The PDK used here is IHP SG13G2 with a modified .lib file: the timing, capacitance and power values were changed, while the .lef, .gds and wire RC files are unchanged. All results below are for the modified .lib, and differ from what the original PDK gives.

**config.mk**
```make
export PLATFORM = ihp-sg13g2
export DESIGN_NAME = mem_bus_arbiter
export DESIGN_NICKNAME = d
export VERILOG_FILES = /design/src/rtl/mem_bus_arbiter.sv
export SDC_FILE = /design/constraint.sdc
export NUM_CORES = 1
export LEC_CHECK = 0
export BUFFER_PORTS_ARGS = -buffer_cell sg13g2_buf_2
export CAP_MARGIN = 0
export CORE_UTILIZATION = 35
export CTS_BUF_LIST = sg13g2_buf_4 sg13g2_buf_8
export DETAILED_ROUTE_END_ITERATION = 7
export GPL_TIMING_DRIVEN = 0
export LIB_FILES = /design/modified/sg13g2_stdcell_typ_1p20V_25C.lib
export SLEW_MARGIN = 5
export SYNTH_ARGS = -nofsm -noshare
export SYNTH_HDL_FRONTEND = slang
export SYNTH_SLANG_ARGS = --single-unit
```
**constraint.sdc**
```tcl
create_clock -name clk_in -period 1.6 [get_ports clk_in]
set_input_delay 0.32 -clock clk_in [delete_from_list [all_inputs] [get_ports clk_in]]
set_output_delay 0.32 -clock clk_in [all_outputs]
set_load 0.03 [all_outputs]
```
**src/rtl/mem_bus_arbiter.sv**
```systemverilog
// ============================================================================
// Module      : mem_bus_arbiter
// Description : Two-port round-robin arbiter for a single 16-bit-address,
//               8-bit-data memory bus. A three-state FSM (IDLE/ACCESS/DONE)
//               owns the bus for WAIT_STATES+1 access cycles, then pulses
//               the winner's ack for one cycle. All outputs are registered.
// Revision    : 1.0 - initial release
// ============================================================================
`default_nettype none

module mem_bus_arbiter #(
    // Extra memory cycles per access; the access counter is 4 bits wide,
    // so legal values are 0..15.
    parameter int WAIT_STATES = 1
) (
    input  logic        clk_in,
    input  logic        reset,

    // Port 0: CPU control unit
    input  logic        p0_req,
    input  logic        p0_we,
    input  logic [15:0] p0_addr,
    input  logic [7:0]  p0_wdata,
    output logic        p0_gnt,
    output logic        p0_ack,
    output logic [7:0]  p0_rdata,

    // Port 1: debug step / DMA
    input  logic        p1_req,
    input  logic        p1_we,
    input  logic [15:0] p1_addr,
    input  logic [7:0]  p1_wdata,
    output logic        p1_gnt,
    output logic        p1_ack,
    output logic [7:0]  p1_rdata,

    // Memory side
    output logic        mem_en,
    output logic        mem_we,
    output logic [15:0] mem_addr,
    output logic [7:0]  mem_wdata,
    input  logic [7:0]  mem_rdata,

    output logic        busy
);

    localparam logic [3:0] C_WAIT_LOAD = 4'(WAIT_STATES);

    typedef enum logic [1:0] {
        ST_IDLE   = 2'd0,
        ST_ACCESS = 2'd1,
        ST_DONE   = 2'd2
    } state_t;

    state_t      state_q;
    logic        last_q;      // port served most recently (1 = port 1)
    logic        owner_q;     // port owning the access in flight
    logic        we_q;        // latched write enable of the access in flight
    logic [3:0]  cnt_q;       // remaining ACCESS cycles after the current one

    logic        p0_gnt_q,  p1_gnt_q;
    logic        p0_ack_q,  p1_ack_q;
    logic [7:0]  p0_rdata_q, p1_rdata_q;
    logic        mem_en_q,  mem_we_q;
    logic [15:0] mem_addr_q;
    logic [7:0]  mem_wdata_q;
    logic        busy_q;

    // Arbitration result and the winner's request fields.
    logic        any_req_d;
    logic        win_d;
    logic        sel_we_d;
    logic [15:0] sel_addr_d;
    logic [7:0]  sel_wdata_d;

    // Pick the winner: a lone requester wins; on a tie the port not served
    // last wins, so a held request can never be starved.
    always_comb begin
        any_req_d   = p0_req | p1_req;
        win_d       = (p0_req & p1_req) ? ~last_q : ~p0_req;
        sel_we_d    = win_d ? p1_we    : p0_we;
        sel_addr_d  = win_d ? p1_addr  : p0_addr;
        sel_wdata_d = win_d ? p1_wdata : p0_wdata;
    end

    // Bus FSM with all outputs registered alongside the state.
    always_ff @(posedge clk_in) begin
        if (reset) begin
            state_q     <= ST_IDLE;
            last_q      <= 1'b1;
            owner_q     <= 1'b0;
            we_q        <= 1'b0;
            cnt_q       <= 4'd0;
            p0_gnt_q    <= 1'b0;
            p1_gnt_q    <= 1'b0;
            p0_ack_q    <= 1'b0;
            p1_ack_q    <= 1'b0;
            p0_rdata_q  <= 8'h00;
            p1_rdata_q  <= 8'h00;
            mem_en_q    <= 1'b0;
            mem_we_q    <= 1'b0;
            mem_addr_q  <= 16'h0000;
            mem_wdata_q <= 8'h00;
            busy_q      <= 1'b0;
        end else begin
            case (state_q)
                ST_IDLE: begin
                    p0_ack_q <= 1'b0;
                    p1_ack_q <= 1'b0;
                    if (any_req_d) begin
                        // Latch the winner's request; the memory-side
                        // registers double as the latched address/data.
                        state_q     <= ST_ACCESS;
                        last_q      <= win_d;
                        owner_q     <= win_d;
                        we_q        <= sel_we_d;
                        cnt_q       <= C_WAIT_LOAD;
                        p0_gnt_q    <= ~win_d;
                        p1_gnt_q    <= win_d;
                        mem_en_q    <= 1'b1;
                        mem_we_q    <= sel_we_d;
                        mem_addr_q  <= sel_addr_d;
                        mem_wdata_q <= sel_wdata_d;
                        busy_q      <= 1'b1;
                    end
                end

                ST_ACCESS: begin
                    if (cnt_q == 4'd0) begin
                        // Last access cycle: mem_rdata is valid now.
                        if (!we_q) begin
                            if (owner_q) begin
                                p1_rdata_q <= mem_rdata;
                            end else begin
                                p0_rdata_q <= mem_rdata;
                            end
                        end
                        state_q  <= ST_DONE;
                        p0_gnt_q <= 1'b0;
                        p1_gnt_q <= 1'b0;
                        p0_ack_q <= ~owner_q;
                        p1_ack_q <= owner_q;
                        mem_en_q <= 1'b0;
                        mem_we_q <= 1'b0;
                    end else begin
                        cnt_q <= cnt_q - 4'd1;
                    end
                end

                ST_DONE: begin
                    // Ack lasts exactly one cycle; requests are not looked
                    // at here, only in the following IDLE cycle.
                    state_q  <= ST_IDLE;
                    p0_ack_q <= 1'b0;
                    p1_ack_q <= 1'b0;
                    busy_q   <= 1'b0;
                end

                default: begin
                    state_q  <= ST_IDLE;
                    p0_gnt_q <= 1'b0;
                    p1_gnt_q <= 1'b0;
                    p0_ack_q <= 1'b0;
                    p1_ack_q <= 1'b0;
                    mem_en_q <= 1'b0;
                    mem_we_q <= 1'b0;
                    busy_q   <= 1'b0;
                end
            endcase
        end
    end

    assign p0_gnt    = p0_gnt_q;
    assign p1_gnt    = p1_gnt_q;
    assign p0_ack    = p0_ack_q;
    assign p1_ack    = p1_ack_q;
    assign p0_rdata  = p0_rdata_q;
    assign p1_rdata  = p1_rdata_q;
    assign mem_en    = mem_en_q;
    assign mem_we    = mem_we_q;
    assign mem_addr  = mem_addr_q;
    assign mem_wdata = mem_wdata_q;
    assign busy      = busy_q;

endmodule

`default_nettype wire

```
**ihp-sg13g2_excerpts/config.mk**
```make
# Excerpt of ihp-sg13g2/config.mk
# The design's config.mk overrides what is set with ?=.
export DONT_USE_CELLS += \
sg13g2_lgcp_1 \
sg13g2_sighold \
sg13g2_slgcp_1 \
sg13g2_dfrbp_2
export MIN_ROUTING_LAYER    ?= Metal2
export MAX_ROUTING_LAYER    ?= Metal5
```
**ihp-sg13g2_excerpts/tech.lef**
```lef
# Excerpt of ihp-sg13g2/lef/sg13g2_tech.lef
LAYER Metal1
  TYPE ROUTING ;
  DIRECTION HORIZONTAL ;
  PITCH 0.42 ;
  WIDTH 0.16 ;
END Metal1
LAYER Metal2
  TYPE ROUTING ;
  DIRECTION VERTICAL ;
  PITCH 0.48 ;
  WIDTH 0.20 ;
END Metal2
LAYER Metal3
  TYPE ROUTING ;
  DIRECTION HORIZONTAL ;
  PITCH 0.42 ;
  WIDTH 0.20 ;
END Metal3
LAYER Metal4
  TYPE ROUTING ;
  DIRECTION VERTICAL ;
  PITCH 0.48 ;
  WIDTH 0.20 ;
END Metal4
LAYER Metal5
  TYPE ROUTING ;
  DIRECTION HORIZONTAL ;
  PITCH 0.42 ;
  WIDTH 0.20 ;
END Metal5
# Excerpt of ihp-sg13g2/lef/sg13g2_stdcell.lef
SITE CoreSite
  CLASS CORE ;
  SIZE 0.48 BY 3.78 ;
END CoreSite
```
**ihp-sg13g2_excerpts/setRC.tcl**
```tcl
# Excerpt of ihp-sg13g2/setRC.tcl
# Resistance in kohm and capacitance in pF, per um of wire. Final timing uses extracted values instead.
set_layer_rc -layer Metal2 -resistance 2.53519E-03 -capacitance 1.69121E-04
set_layer_rc -layer Metal3 -resistance 1.54329E-03 -capacitance 1.82832E-04
set_layer_rc -layer Metal4 -resistance 6.31424E-04 -capacitance 1.66454E-04
set_layer_rc -layer Metal5 -resistance 6.84051E-04 -capacitance 8.57431E-05
set_wire_rc -signal -resistance 2.07259E-03 -capacitance 1.73072E-04
set_wire_rc -clock -resistance 2.48603E-03 -capacitance 1.44812E-04
```
**ihp-sg13g2_excerpts/modified/cells.lib**
```liberty
/* Modified .lib (not the original IHP SG13G2 values) */
/* An excerpt, not the whole library; the values are the modified ones that the flow read. It holds,
   for a selection of cell families, the type with the most instances after synthesis (run 1). Some
   cells of the worst setup path after layout (run 1) are included. Delay tables are given for some
   arcs of that path, cut to the rows and columns near its slews and loads. The other tables are
   samples, cut to their first index points. Everything else is left out. */
/* /design/modified/sg13g2_stdcell_typ_1p20V_25C.lib (modified) */
library (sg13g2_stdcell_typ_1p20V_25C) {
  delay_model : table_lookup;
  capacitive_load_unit (1,pf);
  leakage_power_unit : "1pW";
  time_unit : "1ns";
  voltage_unit : "1V";
  input_threshold_pct_fall : 50;
  input_threshold_pct_rise : 50;
  nom_voltage : 1.2;
  output_threshold_pct_fall : 50;
  output_threshold_pct_rise : 50;
  slew_lower_threshold_pct_fall : 20;
  slew_lower_threshold_pct_rise : 20;
  slew_upper_threshold_pct_fall : 80;
  slew_upper_threshold_pct_rise : 80;
  power_lut_template (POWER_7x7ds1) {
    variable_1 : input_transition_time;
    variable_2 : total_output_net_capacitance;
  }
  lu_table_template (TIMING_DELAY_7x7ds1) {
    variable_1 : input_net_transition;
    variable_2 : total_output_net_capacitance;
  }
  power_lut_template (passive_POWER_7x1ds1) {
    variable_1 : input_transition_time;
  }
  cell (sg13g2_a21oi_1) {
    area : 9.072;
    cell_leakage_power : 121.346;
    pin (Y) {
      direction : "output";
      function : "!((A1*A2)+B1)";
      timing () {
        related_pin : "A1";
        timing_sense : negative_unate;
        timing_type : combinational;
        cell_fall (TIMING_DELAY_7x7ds1) {
          index_1 ("0.0186, 0.0966, 0.174");
          index_2 ("0.001, 0.0234, 0.039");
          values ( \
            "0.0489641, 0.166503, 0.245896", \
            "0.0851044, 0.218596, 0.298705", \
            "0.107714, 0.264413, 0.348978" \
          );
        }
      }
      internal_power () {
        related_pin : "B1";
        rise_power (POWER_7x7ds1) {
          index_1 ("0.0186, 0.0966");
          index_2 ("0.001, 0.0234");
          values ( \
            "0.00341741, 0.00409925", \
            "0.00332683, 0.00372002" \
          );
        }
      }
    }
    pin (A1) {
      direction : "input";
      capacitance : 0.00253169;
    }
    pin (A2) {
      direction : "input";
      capacitance : 0.00256157;
    }
    pin (B1) {
      direction : "input";
      capacitance : 0.00241776;
    }
  }
  cell (sg13g2_and2_1) {
    area : 9.072;
    cell_leakage_power : 209.167;
    pin (X) {
      direction : "output";
      function : "(A*B)";
      timing () {
        related_pin : "B";
        timing_sense : positive_unate;
        timing_type : combinational;
        cell_rise (TIMING_DELAY_7x7ds1) {
          index_1 ("0.0186, 0.0966, 0.174, 0.3294");
          index_2 ("0.001, 0.0234");
          values ( \
            "0.08362, 0.164854", \
            "0.120103, 0.202269", \
            "0.144975, 0.228554", \
            "0.180852, 0.267409" \
          );
        }
      }
    }
    pin (A) {
      direction : "input";
      capacitance : 0.00226288;
    }
    pin (B) {
      direction : "input";
      capacitance : 0.00225715;
    }
  }
  cell (sg13g2_buf_1) {
    area : 7.2576;
    cell_leakage_power : 99.2853;
    pin (X) {
      direction : "output";
      function : "A";
      timing () {
        related_pin : "A";
        timing_sense : positive_unate;
        timing_type : combinational;
        cell_rise (TIMING_DELAY_7x7ds1) {
          index_1 ("0.0186, 0.0966, 0.174, 0.3294");
          index_2 ("0.001, 0.0234, 0.039");
          values ( \
            "0.0452278, 0.104937, 0.144591", \
            "0.0755066, 0.135797, 0.175516", \
            "0.0944471, 0.155409, 0.195052", \
            "0.120946, 0.184461, 0.224029" \
          );
        }
      }
    }
    pin (A) {
      direction : "input";
      capacitance : 0.00237656;
    }
  }
  cell (sg13g2_buf_2) {
    area : 9.072;
    pin (X) {
      direction : "output";
      function : "A";
      timing () {
        related_pin : "A";
        timing_sense : positive_unate;
        timing_type : combinational;
        cell_rise (TIMING_DELAY_7x7ds1) {
          index_1 ("0.0186, 0.0966");
          index_2 ("0.001, 0.0468, 0.078");
          values ( \
            "0.0510222, 0.114844, 0.15467", \
            "0.0850926, 0.149898, 0.18968" \
          );
        }
      }
    }
    pin (A) {
      direction : "input";
      capacitance : 0.00275022;
    }
  }
  cell (sg13g2_dfrbpq_1) {
    area : 48.9888;
    cell_leakage_power : 678.986;
    pin (Q) {
      direction : "output";
      function : "IQ";
    }
    pin (CLK) {
      direction : "input";
      capacitance : 0.00252041;
      internal_power () {
        rise_power (passive_POWER_7x1ds1) {
          index_1 ("0.0186, 0.0966");
          values ( \
            "0.0113782, 0.0109803" \
          );
        }
      }
    }
    pin (D) {
      direction : "input";
      capacitance : 0.00129185;
    }
    pin (RESET_B) {
      direction : "input";
      capacitance : 0.00462886;
    }
    ff (IQ,IQN) {
      clear : "RESET_B'";
      clocked_on : "CLK";
      next_state : "D";
    }
  }
  cell (sg13g2_dfrbpq_2) {
    area : 50.8032;
    pin (Q) {
      direction : "output";
      function : "IQ";
      timing () {
        related_pin : "CLK";
        timing_sense : non_unate;
        timing_type : rising_edge;
        cell_fall (TIMING_DELAY_7x7ds1) {
          index_1 ("0.0186, 0.0966, 0.174");
          index_2 ("0.001, 0.0468");
          values ( \
            "0.235182, 0.323128", \
            "0.288166, 0.37601", \
            "0.32386, 0.411697" \
          );
        }
      }
    }
    pin (CLK) {
      direction : "input";
      capacitance : 0.00252894;
    }
    pin (D) {
      direction : "input";
      capacitance : 0.00129518;
    }
    pin (RESET_B) {
      direction : "input";
      capacitance : 0.00466896;
    }
    ff (IQ,IQN) {
      clear : "RESET_B'";
      clocked_on : "CLK";
      next_state : "D";
    }
  }
  cell (sg13g2_inv_1) {
    area : 5.4432;
    cell_leakage_power : 120.966;
    pin (Y) {
      direction : "output";
      function : "!(A)";
      timing () {
        related_pin : "A";
        timing_sense : negative_unate;
        timing_type : combinational;
        cell_rise (TIMING_DELAY_7x7ds1) {
          index_1 ("0.0186, 0.0966");
          index_2 ("0.001, 0.0234");
          values ( \
            "0.0201534, 0.083199", \
            "0.0390367, 0.124831" \
          );
        }
      }
    }
    pin (A) {
      direction : "input";
      capacitance : 0.00246601;
    }
  }
  cell (sg13g2_mux2_1) {
    area : 18.144;
    cell_leakage_power : 416.313;
    pin (X) {
      direction : "output";
      function : "(!S*A0)+(S*A1)";
      timing () {
        related_pin : "A0";
        timing_sense : positive_unate;
        timing_type : combinational;
        cell_rise (TIMING_DELAY_7x7ds1) {
          index_1 ("0.0186, 0.0966");
          index_2 ("0.001, 0.0234, 0.039");
          values ( \
            "0.0754296, 0.142855, 0.185236", \
            "0.109336, 0.177079, 0.219553" \
          );
        }
      }
    }
    pin (A0) {
      direction : "input";
      capacitance : 0.00333666;
    }
    pin (A1) {
      direction : "input";
      capacitance : 0.00346153;
    }
    pin (S) {
      direction : "input";
      capacitance : 0.00606037;
    }
  }
  cell (sg13g2_nand2_1) {
    area : 7.2576;
    cell_leakage_power : 108.869;
    pin (Y) {
      direction : "output";
      function : "!(A*B)";
      timing () {
        related_pin : "A";
        timing_sense : negative_unate;
        timing_type : combinational;
        cell_rise (TIMING_DELAY_7x7ds1) {
          index_1 ("0.0186, 0.0966");
          index_2 ("0.001, 0.0234, 0.039");
          values ( \
            "0.0229452, 0.0877289, 0.131397", \
            "0.0441427, 0.130808, 0.176034" \
          );
        }
      }
    }
    pin (A) {
      direction : "input";
      capacitance : 0.00245304;
    }
    pin (B) {
      direction : "input";
      capacitance : 0.0025314;
    }
  }
  cell (sg13g2_nor2_1) {
    area : 7.2576;
    cell_leakage_power : 157.555;
    pin (Y) {
      direction : "output";
      function : "!(A+B)";
    }
    pin (A) {
      direction : "input";
      capacitance : 0.00294946;
    }
    pin (B) {
      direction : "input";
      capacitance : 0.00283149;
    }
  }
  cell (sg13g2_nor2_2) {
    area : 10.8864;
    pin (Y) {
      direction : "output";
      function : "!(A+B)";
      timing () {
        related_pin : "A";
        timing_sense : negative_unate;
        timing_type : combinational;
        cell_rise (TIMING_DELAY_7x7ds1) {
          index_1 ("0.0186, 0.0966");
          index_2 ("0.001, 0.0234");
          values ( \
            "0.036637, 0.0987688", \
            "0.0583371, 0.127315" \
          );
        }
      }
    }
    pin (A) {
      direction : "input";
      capacitance : 0.00562922;
    }
    pin (B) {
      direction : "input";
      capacitance : 0.00543619;
    }
  }
  cell (sg13g2_o21ai_1) {
    area : 9.072;
    cell_leakage_power : 122.841;
    pin (Y) {
      direction : "output";
      function : "!((A1+A2)*B1)";
      timing () {
        related_pin : "A1";
        timing_sense : negative_unate;
        timing_type : combinational;
        cell_rise (TIMING_DELAY_7x7ds1) {
          index_1 ("0.0186, 0.0966");
          index_2 ("0.001, 0.0234");
          values ( \
            "0.106946, 0.357803", \
            "0.152557, 0.409651" \
          );
        }
      }
      internal_power () {
        related_pin : "B1";
        rise_power (POWER_7x7ds1) {
          index_1 ("0.0186, 0.0966, 0.174");
          index_2 ("0.001, 0.0234");
          values ( \
            "0.00184697, 0.00240706", \
            "0.00167971, 0.00214965", \
            "0.00184142, 0.00199189" \
          );
        }
      }
    }
    pin (A1) {
      direction : "input";
      capacitance : 0.00293325;
    }
    pin (A2) {
      direction : "input";
      capacitance : 0.00290632;
    }
    pin (B1) {
      direction : "input";
      capacitance : 0.00279238;
    }
  }
  cell (sg13g2_or4_2) {
    area : 16.3296;
    cell_leakage_power : 280.64;
    pin (X) {
      direction : "output";
      function : "(A+B+C+D)";
      timing () {
        related_pin : "A";
        timing_sense : positive_unate;
        timing_type : combinational;
        cell_rise (TIMING_DELAY_7x7ds1) {
          index_1 ("0.0186, 0.0966, 0.174");
          index_2 ("0.001, 0.0468");
          values ( \
            "0.0979208, 0.193205", \
            "0.155105, 0.250703", \
            "0.196733, 0.294601" \
          );
        }
      }
    }
    pin (A) {
      direction : "input";
      capacitance : 0.0024652;
    }
    pin (B) {
      direction : "input";
      capacitance : 0.00239532;
    }
    pin (C) {
      direction : "input";
      capacitance : 0.00236496;
    }
    pin (D) {
      direction : "input";
      capacitance : 0.00228294;
    }
  }
  cell (sg13g2_tiehi) {
    area : 7.2576;
    cell_leakage_power : 67.9373;
    pin (L_HI) {
      direction : "output";
      function : "1";
    }
  }
}
```
The following results are with the modified .lib, not the original.
Yosys cells after proc, flatten, opt, wreduce, memory -nomap -nowiden

Index checks and enable logic that the tools add are counted.

Bits of input ports: 62
Word-level logic and storage cells: 62
Output and inout bits: 47
Register bits: 56

$add $sub $neg: 1
Eq/ne operators: 5
Reductions and logical operators: 11
Bitwise operators: 9
Muxes and demuxes: 20

Operators with widths:

| operator            | number |
|---|---|
| $mux 16             | 1 |
| $pmux 1 s3          | 4 |
| $mux 4              | 2 |
| $mux 8              | 1 |
| $pmux 4 s2          | 1 |
| $reduce_and 4->1    | 2 |
| $mux 1              | 7 |
| $not 1->1           | 7 |
| $ne 2x2->1 const B  | 3 |
| $reduce_and 2->1    | 3 |
| $reduce_and 3->1    | 2 |
| $logic_not 4->1     | 1 |
| $mux 2              | 2 |
| $pmux 2 s2          | 1 |
| $sub 4x1->4 const B | 1 |
| $eq 2x1->1 const B  | 1 |
| $eq 2x2->1 const B  | 1 |
| $logic_not 2->1     | 1 |
| $pmux 1 s2          | 1 |
| $reduce_bool 2->1   | 1 |
| $reduce_or 2->1     | 1 |
| $and 1x1->1         | 1 |
| $or 1x1->1          | 1 |

Logic depth before layout (Yosys ltp)

Gate-level depths: netlist (run 1).

Word-level depth: 5
Gate-level depth with buffers: 6
Mapped depth without buffers: 4

Worst setup path after synthesis (run 1)

Ideal clock, no wire load.

Path type: reg2reg
Start point: register cnt_q[1]
End point: register p0_rdata_q[1] (netlist: p0_rdata[1])
Setup time: 0.184 ns
Cell stages (with the launch flop): 6
Path buffers: 1
Setup slack: 0.349 ns
Arrival time: 1.067 ns
Period minus slack after synthesis: 1.251 ns
Required time: 1.416 ns
Cell sequence: dfrbpq_1 > or4_2 > or4_1 > buf_4 > nand2_1 > a21oi_2

Word-level cells in the longest chain between the ends: 2

Ends and longest elaborated chain:

| item                              | RTL line | RTL |
|---|---|---|
| start: declaration                | 59       | `logic [3:0] cnt_q;` |
| start signal: assignment          | 146      | `cnt_q <= cnt_q - 4'd1;` |
| $logic_not 4->1                   | 129      | `if (cnt_q == 4'd0) begin` |
| $reduce_and 4->1 (no source line) | n/a      |  |
| end signal: assignment            | 135      | `p0_rdata_q <= mem_rdata;` |
| end: declaration                  | 63       | `logic [7:0] p0_rdata_q, p1_rdata_q;` |

Every way passes these cells.
A chain may end at the register's enable or synchronous reset.

Worst setup path after layout (run 1)

Start point: register state_q[0]
End point: register mem_wdata_q[7] (netlist: mem_wdata[7])

Word-level cells in the longest chain between the ends: 2

Ends and longest elaborated chain:

| item                              | RTL line | RTL |
|---|---|---|
| start: declaration                | 55       | `state_t state_q;` |
| start signal: assignment          | 89       | `state_q <= ST_IDLE;` |
| start signal: assignment          | 113      | `state_q <= ST_ACCESS;` |
| start signal: assignment          | 138      | `state_q <= ST_DONE;` |
| $logic_not 2->1                   | 106      | `case (state_q)` |
| $reduce_and 2->1 (no source line) | n/a      |  |
| end signal: assignment            | 123      | `mem_wdata_q <= sel_wdata_d;` |
| end: declaration                  | 66       | `logic [7:0] mem_wdata_q;` |

Every way passes these cells.

Use of the excerpt's cells after synthesis (run 1)

Cells by type:

| library cell     | number | area of all instances (um^2) |
|---|---|---|
| dfrbpq_1         | 56     | 2743.4 |
| o21ai_1          | 56     | 508.0 |
| a21oi_1          | 41     | 372.0 |
| nand2_1          | 41     | 297.6 |
| buf_1            | 14     | 101.6 |
| buf_2            | 7      | 63.5 |
| nor2_1           | 7      | 50.8 |
| inv_1            | 5      | 27.2 |
| and2_1           | 2      | 18.1 |
| mux2_1           | 1      | 18.1 |
| or4_2            | 1      | 16.3 |
| tiehi            | 1      | 7.3 |
| other types (17) | 56     | 703.9 |
| total            | 288    | 4927.9 |

Worst setup path after layout (run 1), arc by arc

Loads are pin plus wire capacitance. Wire resistance can move a delay away from a plain table lookup.

Path type: reg2reg
Launch clock arrival: 0.2100 ns

Arcs:

| library cell | pins     | edges        | input wire delay (ns) | slew at the input (ns) | load capacitance (pF) | arc delay (ns) |
|---|---|---|---|---|---|---|
| dfrbpq_2     | CLK -> Q | rise -> fall | 0.0000                | 0.0425                 | 0.0318                | 0.3102 |
| nor2_2       | A -> Y   | fall -> rise | 0.0006                | 0.0864                 | 0.0213                | 0.1171 |
| and2_1       | B -> X   | rise -> rise | 0.0002                | 0.1030                 | 0.0034                | 0.1310 |
| buf_2        | A -> X   | rise -> rise | 0.0000                | 0.0351                 | 0.0401                | 0.1126 |
| buf_2        | A -> X   | rise -> rise | 0.0004                | 0.0824                 | 0.0179                | 0.1026 |
| buf_1        | A -> X   | rise -> rise | 0.0003                | 0.0439                 | 0.0340                | 0.1417 |
| buf_1        | A -> X   | rise -> rise | 0.0001                | 0.1310                 | 0.0104                | 0.1093 |
| buf_1        | A -> X   | rise -> rise | 0.0000                | 0.0485                 | 0.0364                | 0.1497 |
| a21oi_1      | A1 -> Y  | rise -> fall | 0.0003                | 0.1400                 | 0.0034                | 0.1138 |

Arrival time: 1.4998 ns
Required time: 1.6295 ns
Setup slack: 0.1297 ns

The following results are with the modified .lib, not the original.
==> flow_summary_export.csv, run 1 <==
group,metric,value,unit
floorplan,n_tap_cell,0,
synthesis,synth_warnings,1,
grt,grt_max_degree,9,
routing,drt_iter0_drc,108,
synthesis,ys_seq_area_share,55.67,%
routing,final_antenna_net_count,0,
floorplan,num_rows,31,
critical_path,endpoint_kind,"register",
placement,routabilityCongestion,0.5510,
clock_tree,clock_path_buffers,2,
placement,io_buffers,107,
layout,final_cell_mix,"buf_2 (115), o21ai_1 (56), tiehi (56)",
routing,metal3_wirelength,5049,um
clock_tree,path_clk_slew,40,ps
placement,hpwlAfterDp,9562,um
floorplan,die_width,153.7,um
clock_tree,cts_tree,"built",
routing,wirelength_metal2,6628,um
routing,firstDrtPassIters,4,
timing,min_period,1470,ps
floorplan,die_y,153.7,um
timing,finalHoldViolCount,0,
clock_tree,cts_sinks,56,
critical_path,worstSetupPathType,"register to register",
grt,grt_pass1_vias,2686,
layout,syn_to_final_growth,33.65,%
power,p_total,3310,uW
clock_tree,clk_latency,210,ps
grt,overflow,0,
clock_tree,cts_buffers,9,
layout,fill_cells,852,
timing,finalSetupViolations,0,
power,power_leakage,0.5577,uW
power,powerDensity,502.5,nW/um2
timing,drv_slew,0,
routing,vias_per_cell,5.273,
routing,metal4_length,76,um
run_status,outcome,"finished, final reports clean",
floorplan,core,13840,um2
timing,fin_crit_sh,91.90,%
power,irDropWorstVdd,6240,uV
synthesis,netlist_area,4928,um2
critical_path,critPathRequiredTime,1630,ps
synthesis,syn_area_per_cell,17.11,um2
layout,antenna_cells,0,
critical_path,critPathLaunchType,"register",
floorplan,fp.dieArea,23610,um2
critical_path,reg2regPathDepth,8,
grt,grt_antenna_before_repair,0,
layout,drive_gt1_share,29.44,%
floorplan,initial_core_util,35.61,%
grt,grt_util_all_layers,6.725,%
grt,grt_pass1_wl,17780,um
timing,rsz0062_at_grt,"no",
routing,routed_wl,11750,um
timing,hold_slack,251.4,ps
layout,num-nets-final,543,
timing,slew_headroom,86.92,%
job,max_cap_viol_count,0,
layout,final_util,47.60,%
timing,tightest_slew,328.0,ps
clock_tree,clock-root-buffer,"buf_4",
clock_tree,h-tree-depth,3,
timing,skew,4.970,ps
layout,final_common_cell,"buf_2",
synthesis,syn_inst,288,
routing,route.detailed.drc,0,
hold_path,hold_class,"input port to register",
hold_path,min_path_cells,2,
routing,wl_per_cell,24.54,um
timing,max_freq,0.6801,GHz
routing,vias,2526,
critical_path,arrival,1500,ps
timing,drv_fanout,0,
floorplan,io_pins,109,
synthesis,ys_seq_elements,56,
clock_tree,hold_buffers,0,
timing,timing.setup.tns,0,ps
critical_path,critical_path.max_fanout,8,
synthesis,synthDistinctLibCells,29,
state kept, by name (all words and copies together), names as in the netlist, 2 cells and up:
signal     cells
mem_addr      16
p0_rdata       8
p1_rdata       8
cnt_q          4
state_q        2
mem_wdata      8
area by class of cell:
| type | instances | area (um2) | area share [%] |
|---|---|---|---|
| flip-flops and latches | 56 | 2747 | 41.71 |
| multi-input cells | 204 | 1978 | 30.03 |
| repair buffers | 127 | 1118 | 16.97 |
| tie cells | 56 | 406.4 | 6.171 |
| plain buffers | 22 | 179.6 | 2.727 |
| clock buffers | 9 | 130.6 | 1.983 |
| inverters | 5 | 27.22 | 0.4132 |
cells in the mapped netlist:
master	instances	area [um2]
dfrbpq_1	56	2743
buf_2	7	63.50
a22oi_1	1	10.85
and2_1	2	18.14
a21o_1	24	304.8
buf_1	14	101.6
inv_1	5	27.22
and3_1	1	12.70
a21oi_2	8	116.1
nor4_2	2	43.55
or4_1	1	14.52
o21ai_1	56	508.0
nand2b_2	1	14.52
nand2b_1	3	27.22
nor2_1	7	50.80
nor3_1	2	18.14
and4_1	1	14.52
nor2b_1	2	18.14
nand4_1	3	32.66
mux2_1	1	18.14
or2_1	1	9.072
nand3_1	2	18.14
nor4_1	2	21.77
a21oi_1	41	372.0
or4_2	1	16.33
or3_1	1	12.70
nand2_1	41	297.6
buf_4	1	14.52
tiehi	1	7.258
final timing paths:
check	start	slack, ps	end
max	state_q[0]	130	mem_wdata[7]
min	reset	250	p0_rdata[6]
max reg2reg	state_q[0]	130	mem_wdata[7]
min reg2reg	p1_rdata[4]	400	p1_rdata[4]
logic make-up after synthesis:
group           after synthesis  synth area share (%)
mux                           1                0.3682
flops                        56                 55.67
other cells                   1                0.1473
compound gates              130                 26.62
simple gates                 73                 13.00
buf+inv                      27                 4.197
worst max-delay path, cell delays in order (launching register included):
cell      delay, ps
dfrbpq_2        310
nor2_2          120
and2_1          130
buf_2           110
buf_2           100
buf_1           140
buf_1           110
buf_1           150
a21oi_1         110
power by group:
| part | switching (uW) | internal, uW |
|---|---|---|
| clock | 272 | 259 |
| combinational | 340 | 270 |
| sequential | 51.3 | 2120 |
per-layer routing:
metal | vias to the layer above | track usage [%] | share of wire (%)
Metal1 | 1393 | - | -
Metal2 | 1104 | 17.19 | 56
Metal3 | 29 | 10.51 | 43
Metal4 | 0 | 0 | 0.65
Metal5 | - | 0 | 0
repair_timing:
item / 4_1_cts / 5_1_grt
setup buffers: 0 / 1
pin swaps: 0 / 2
endpoints found under the setup margin: 2 / 16
resized for setup: 2 / 3
metrics by stage:
step	instance area, um2	setup WS (ps)	std cells
floorplan	5327	348.9	343
global placement	6298	148.7	450
detailed placement	6436	-36.61	469
CTS	6574	62.67	478
global route	6586	11.22	479
finish	6586	129.7	479
Note: power is estimated with default switching activity, not from simulation.
==> inputs of run 2 (changes only) <==
Settings changed: CELL_PAD_IN_SITES_DETAIL_PLACEMENT set to 1, CELL_PAD_IN_SITES_GLOBAL_PLACEMENT set to 1, PLACE_DENSITY_LB_ADDON set to 0.1, SKIP_LAST_GASP set to 1.
The following results are with the modified .lib, not the original.
==> flow_summary_export.csv, run 2 (same netlist as run 1, synthesis figures left out) <==
group,metric,value,unit
critical_path,critPathRequiredTime,1620,ps
clock_tree,h-tree-depth,3,
power,irDropWorstVdd,5560,uV
routing,vias,2557,
grt,overflow,0,
grt,grt_util_all_layers,7.434,%
power,powerDensity,507.1,nW/um2
critical_path,endpoint_kind,"register",
timing,min_period,1439,ps
grt,metal3_usage,11.84,%
placement,routabilityCongestion,0.5586,
critical_path,cpMaxStageDelayCell,"or4_2",
floorplan,io_pins,109,
floorplan,num_rows,31,
placement,dpl_cell_area,6436,um2
timing,tightest_slew,311.1,ps
hold_path,hold_class,"input port to register",
placement,io_buffers,107,
grt,grt_antenna_before_repair,0,
routing,routed_wl,12780,um
timing,max_freq,0.6947,GHz
job,max_cap_viol_count,0,
layout,num-nets-final,542,
critical_path,critPathLaunchType,"register",
critical_path,arrival,1460,ps
timing,drv_fanout,0,
timing,worst_slack,160.6,ps
layout,final_common_cell,"buf_2",
floorplan,die_y,153.7,um
grt,grt_max_degree,9,
critical_path,r2r-start,"cnt_q[1]",
timing,fin_crit_sh,89.96,%
critical_path,path_cells,"or4_2 -> nor4_2 -> nand2_1 -> a21oi_2",
critical_path,cp_slowest_stage_delay,400,ps
run_status,outcome,"finished, final reports clean",
clock_tree,clock_path_buffers,2,
routing,final_antenna_net_count,0,
grt,grt_pass1_vias,2854,
timing,rsz0062_at_grt,"no",
critical_path,reg2regPathDepth,4,
floorplan,initial_core_util,35.61,%
grt,grt_pass1_wl,19690,um
clock_tree,cts_sinks,56,
power,power_leakage,0.5144,uW
timing,finalHoldViolCount,0,
grt,grt-busiest-layer,"Metal2",
grt,metal4_usage,0,%
routing,vias_per_cell,5.349,
routing,route.detailed.drc,0,
placement,hpwlAfterDp,10470,um
grt,use_metal2,18.70,%
layout,largest_reg_flops,16,
critical_path,worstSetupPathType,"register to register",
routing,firstDrtPassIters,4,
clock_tree,hold_buffers,0,
timing,finalSetupViolations,0,
critical_path,critical_path.startpoint,"cnt_q[1]",
layout,final_cell_mix,"buf_2 (119), o21ai_1 (56), tiehi (56)",
hold_path,min_from,"reset",
critical_path,critical_path.max_fanout,8,
floorplan,n_tap_cell,0,
clock_tree,clock-root-buffer,"buf_4",
timing,timing.setup.tns,0,ps
placement,pre_cts_ws,-91.15,ps
layout,syn_to_final_growth,33.65,%
floorplan,core,13840,um2
clock_tree,cts_buffers,9,
floorplan,die_width,153.7,um
timing,drv_slew,0,
routing,drt_iter0_drc,83,
routing,wl_per_cell,26.73,um
layout,final_cells,478,
clock_tree,clk_latency,210,ps
clock_tree,path_clk_slew,40,ps
layout,drive_gt1_share,30.33,%
floorplan,fp.dieArea,23610,um2
layout,final_area,6586,um2
hold_path,min_path_cells,2,
clock_tree,cts_tree,"built",
layout,antenna_cells,0,
placement,placed_cells,469,
timing,skew,7.649,ps
timing,slew_headroom,87.59,%
## run 2: path summary, 6_finish.rpt
| path | end | slack, ps |
|---|---|---|
| worst max-delay path | p0_rdata[2] | 160 |
| worst min-delay path | p0_rdata[6] | 280 |
| worst max register to register | p0_rdata[2] | 160 |
| worst min register to register | mem_en | 390 |
## run 2: critical path, delay by kind of cell (launching register included)
family          cells  cell delay, ps
simple gates        3             840
flops               1             320
compound gates      1             110
## run 2: final cells by class
| cell class | count | area [um2] |
|---|---|---|
| Inverter | 5 | 27.22 |
| Multi-Input combinational cell | 204 | 1978 |
| Buffer | 22 | 179.6 |
| Clock buffer | 9 | 130.6 |
| Timing Repair Buffer | 126 | 1118 |
| Sequential cell | 56 | 2747 |
| Tie cell | 56 | 406.4 |
| Fill cell | 993 | 7250 |
## run 2: power by group
| part | internal [uW] | switching [uW] |
|---|---|---|
| Combinational | 273 | 345 |
| Clock | 260 | 292 |
| Sequential | 2120 | 54.1 |
## run 2: stage by stage
step | util [%] | hold slack [ps] | power, uW
2_1_floorplan | - | 370.1 | 2536
3_3_place_gp | 45.52 | 377.1 | 2775
3_5_place_dp | 46.51 | 385.6 | 2813
4_1_cts | 47.50 | 275.9 | 3361
5_1_grt | 47.60 | 269.4 | 3489
6_report | 47.60 | 280.0 | 3340
## run 2: timing repair
action / CTS / global route
gates resized for setup: 2 / 7
setup buffers: 0 / 0
hold endpoints to repair: 0 / 0
setup endpoints to repair: 16 / 18
pin swaps: 0 / 1
## run 2: metal layers
metal	wire length [um]	vias to the layer above
Metal4	220	0
Metal2	6702	1146
Metal3	5857	28
Metal5	0	-
Metal1	-	1383
==> inputs of run 3 (changes only) <==
Settings changed: ABC_AREA set to 1.
Clock period 1.6 ns to 1.5 ns, I/O delays scaled along.
The following results are with the modified .lib, not the original.
==> flow_summary_export.csv, run 3 <==
group,metric,value,unit
routing,wl_per_cell,24.75,um
synthesis,ys_seq_area_share,53.69,%
layout,antenna_cells,0,
floorplan,io_pins,109,
clock_tree,cts_sinks,56,
critical_path,endpoint_kind,"register",
critical_path,critical_path.max_fanout,8,
synthesis,yosysTopAreaCellShare,53.69,%
hold_path,hold_class,"input port to register",
routing,firstDrtPassIters,4,
timing,slew_headroom,93.13,%
layout,final_util,47.95,%
layout,final_area,6770,um2
floorplan,initial_core_util,36.19,%
timing,finalHoldViolCount,0,
floorplan,n_tap_cell,0,
critical_path,cpMaxStageDelayCell,"dfrbpq_1",
floorplan,die_y,155.8,um
floorplan,die_width,155.8,um
timing,drv_fanout,0,
routing,vias_per_cell,4.960,
layout,final_cell_mix,"buf_2 (112), nor3_1 (80), nor2b_1 (69)",
grt,grt_pass1_vias,2876,
synthesis,syn_inst,333,
layout,syn_to_final_growth,32.49,%
power,pwr-share-comb,23.1,%
placement,dpl_cell_area,6617,um2
critical_path,worst-path-buf-inv,4,
routing,routed_wl,13020,um
clock_tree,path_clk_slew,40,ps
timing,max_freq,0.7277,GHz
floorplan,num_rows,31,
power,powerDensity,566.5,nW/um2
synthesis,netlist_area,5109,um2
grt,grt_antenna_before_repair,0,
floorplan,core,14120,um2
critical_path,critPathRequiredTime,1540,ps
critical_path,arrival,1420,ps
power,irDropWorstVdd,7042,uV
power,p_total,3835,uW
timing,fin_crit_sh,91.61,%
clock_tree,cts_tree,"built",
layout,fill_cells,1039,
layout,final_common_cell,"buf_2",
routing,vias,2609,
routing,metal4_length,229,um
clock_tree,cts_resized,0,
power,p_switching,872.6,uW
power,power_frac_seq,61.7,%
routing,route.detailed.drc,0,
layout,largest_reg_flops,16,
placement,hpwlAfterDp,10810,um
clock_tree,clock-root-buffer,"buf_4",
routing,final_antenna_net_count,0,
grt,grt_pass1_wl,19760,um
clock_tree,cts_buffers,9,
critical_path,critPathLaunchType,"register",
critical_path,worstSetupPathType,"register to register",
layout,num-nets-final,590,
grt,grt_util_all_layers,7.335,%
layout,drive_gt1_share,26.05,%
clock_tree,clock_path_buffers,2,
grt,overflow,0,
timing,drv_slew,0,
timing,timing.setup.tns,0,ps
clock_tree,clk_latency,210,ps
power,power_report.internal_total,2962,uW
power,p_clk_share,15.2,%
synthesis,synth_top_cell_by_area,"dfrbpq_1",
synthesis,synth_warnings,1,
synthesis,yosysMostFrequentCell,"nor3_1",
grt,grt_max_degree,9,
synthesis,synth_area_leaders,"dfrbpq_1 (54%), nor3_1 (14%), nor2b_1 (12%)",
synthesis,syn_area_per_cell,15.34,um2
synthesis,ys_seq_elements,56,
timing,skew,4.993,ps
critical_path,path_cells,"nor2_1 -> nand2_2 -> buf_2 -> buf_1 -> buf_4 -> buf_1 -> nor3_1 -> nor3_1",
floorplan,fp.dieArea,24280,um2
placement,routabilityCongestion,0.4613,
synthesis,yosys-top-cells-count,"nor3_1 (80), nor2b_1 (69), dfrbpq_1 (56), nor2_1 (49), nand2_1 (20)",
timing,min_period,1374,ps
routing,metal3_wirelength,5636,um
critical_path,cp_slowest_stage_delay,280,ps
placement,io_buffers,107,
power,power.share.switching,22.75,%
timing,finalSetupViolations,0,
power,power_leakage,0.5257,uW
job,max_cap_viol_count,0,
timing,hold_slack,277.8,ps
critical_path,path_delay_family,"buffers and inverters",
run_status,outcome,"finished, final reports clean",
routing,wirelength_metal2,7144,um
routing,drt_iter0_drc,102,
timing,tightest_slew,172.3,ps
clock_tree,h-tree-depth,3,
synthesis,synth_flop_cell,"dfrbpq_1",
synthesis,synthDistinctLibCells,20,
==> run 3: changes by cell type after synthesis, sizes merged, moves of 24 or more <==
cell	change
a21o	-24
nor2	+46
nor2b	+68
o21ai	-56
a21oi	-41
nor3	+79
==> run 3: repair_timing <==
item / CTS / global route
setup endpoints to repair: 0 / 4
hold buffers: 0 / 0
hold endpoints to repair: 0 / 0
setup buffers: 0 / 3
==> run 3: layout make-up <==
type                    instances  area [um2]  area share, %
flip-flops and latches         56        2743          40.53
multi-input cells             241        2088          30.85
repair buffers                129        1130          16.70
tie cells                      56       406.4          6.004
plain buffers                  18       168.7          2.493
clock buffers                   9       130.6          1.930
inverters                      17       101.6          1.501
==> run 3: cell families (layout without fill, tap and decap cells) <==
family,after synthesis,in the layout,share of synthesized area (%)
AND/OR/NAND/NOR,233,233,39.45
other,1,56,0.1420
buffers and inverters,35,173,5.291
flip-flops,56,56,53.69
AO/OA/AOI/OAI,8,8,1.420
==> run 3: power groups by stage <==
stage | sequential (uW) | clock (uW) | combinational (uW)
after floorplan | 2520 | 0 | 393
after global placement | 2390 | 0 | 836
after detailed placement | 2390 | 0 | 893
after CTS | 2370 | 605 | 896
after global routing | 2380 | 659 | 983
final | 2370 | 581 | 887
==> run 3: final timing paths <==
| check | startpoint | end | slack (ps) | cells after the start |
|---|---|---|---|---|
| setup / recovery | state_q[0] | mem_addr[12] | 130 | 8 |
| hold / removal | reset | p0_rdata[6] | 280 | 2 |
| setup reg to reg | state_q[0] | mem_addr[12] | 130 | 8 |
| hold reg to reg | cnt_q[3] | cnt_q[3] | 380 | 2 |
==> run 3: stage by stage <==
| step | instances | setup slack (ps) |
|---|---|---|
| 6_report | 526 | 125.9 |
| 5_1_grt | 526 | -17.87 |
| 4_1_cts | 523 | 51.27 |
| 3_5_place_dp | 514 | -9.535 |
| 3_3_place_gp | 495 | 303.7 |
| 2_1_floorplan | 388 | 543.5 |
==> run 3: worst reg2reg max path: stages (launching register included) <==
cell	delay, ps
dfrbpq_1	280
nor2_1	120
nand2_2	100
buf_2	100
buf_1	140
buf_4	110
buf_1	150
nor3_1	150
nor3_1	60
==> run 3: per-layer routing <==
layer / global-route usage (%) / share of wire [%] / up-vias
Metal5: 0 / 0.046 / -
Metal4: 0 / 1.8 / 2
Metal2: 18.27 / 55 / 1123
Metal3: 11.77 / 43 / 30
Metal1: - / - / 1454
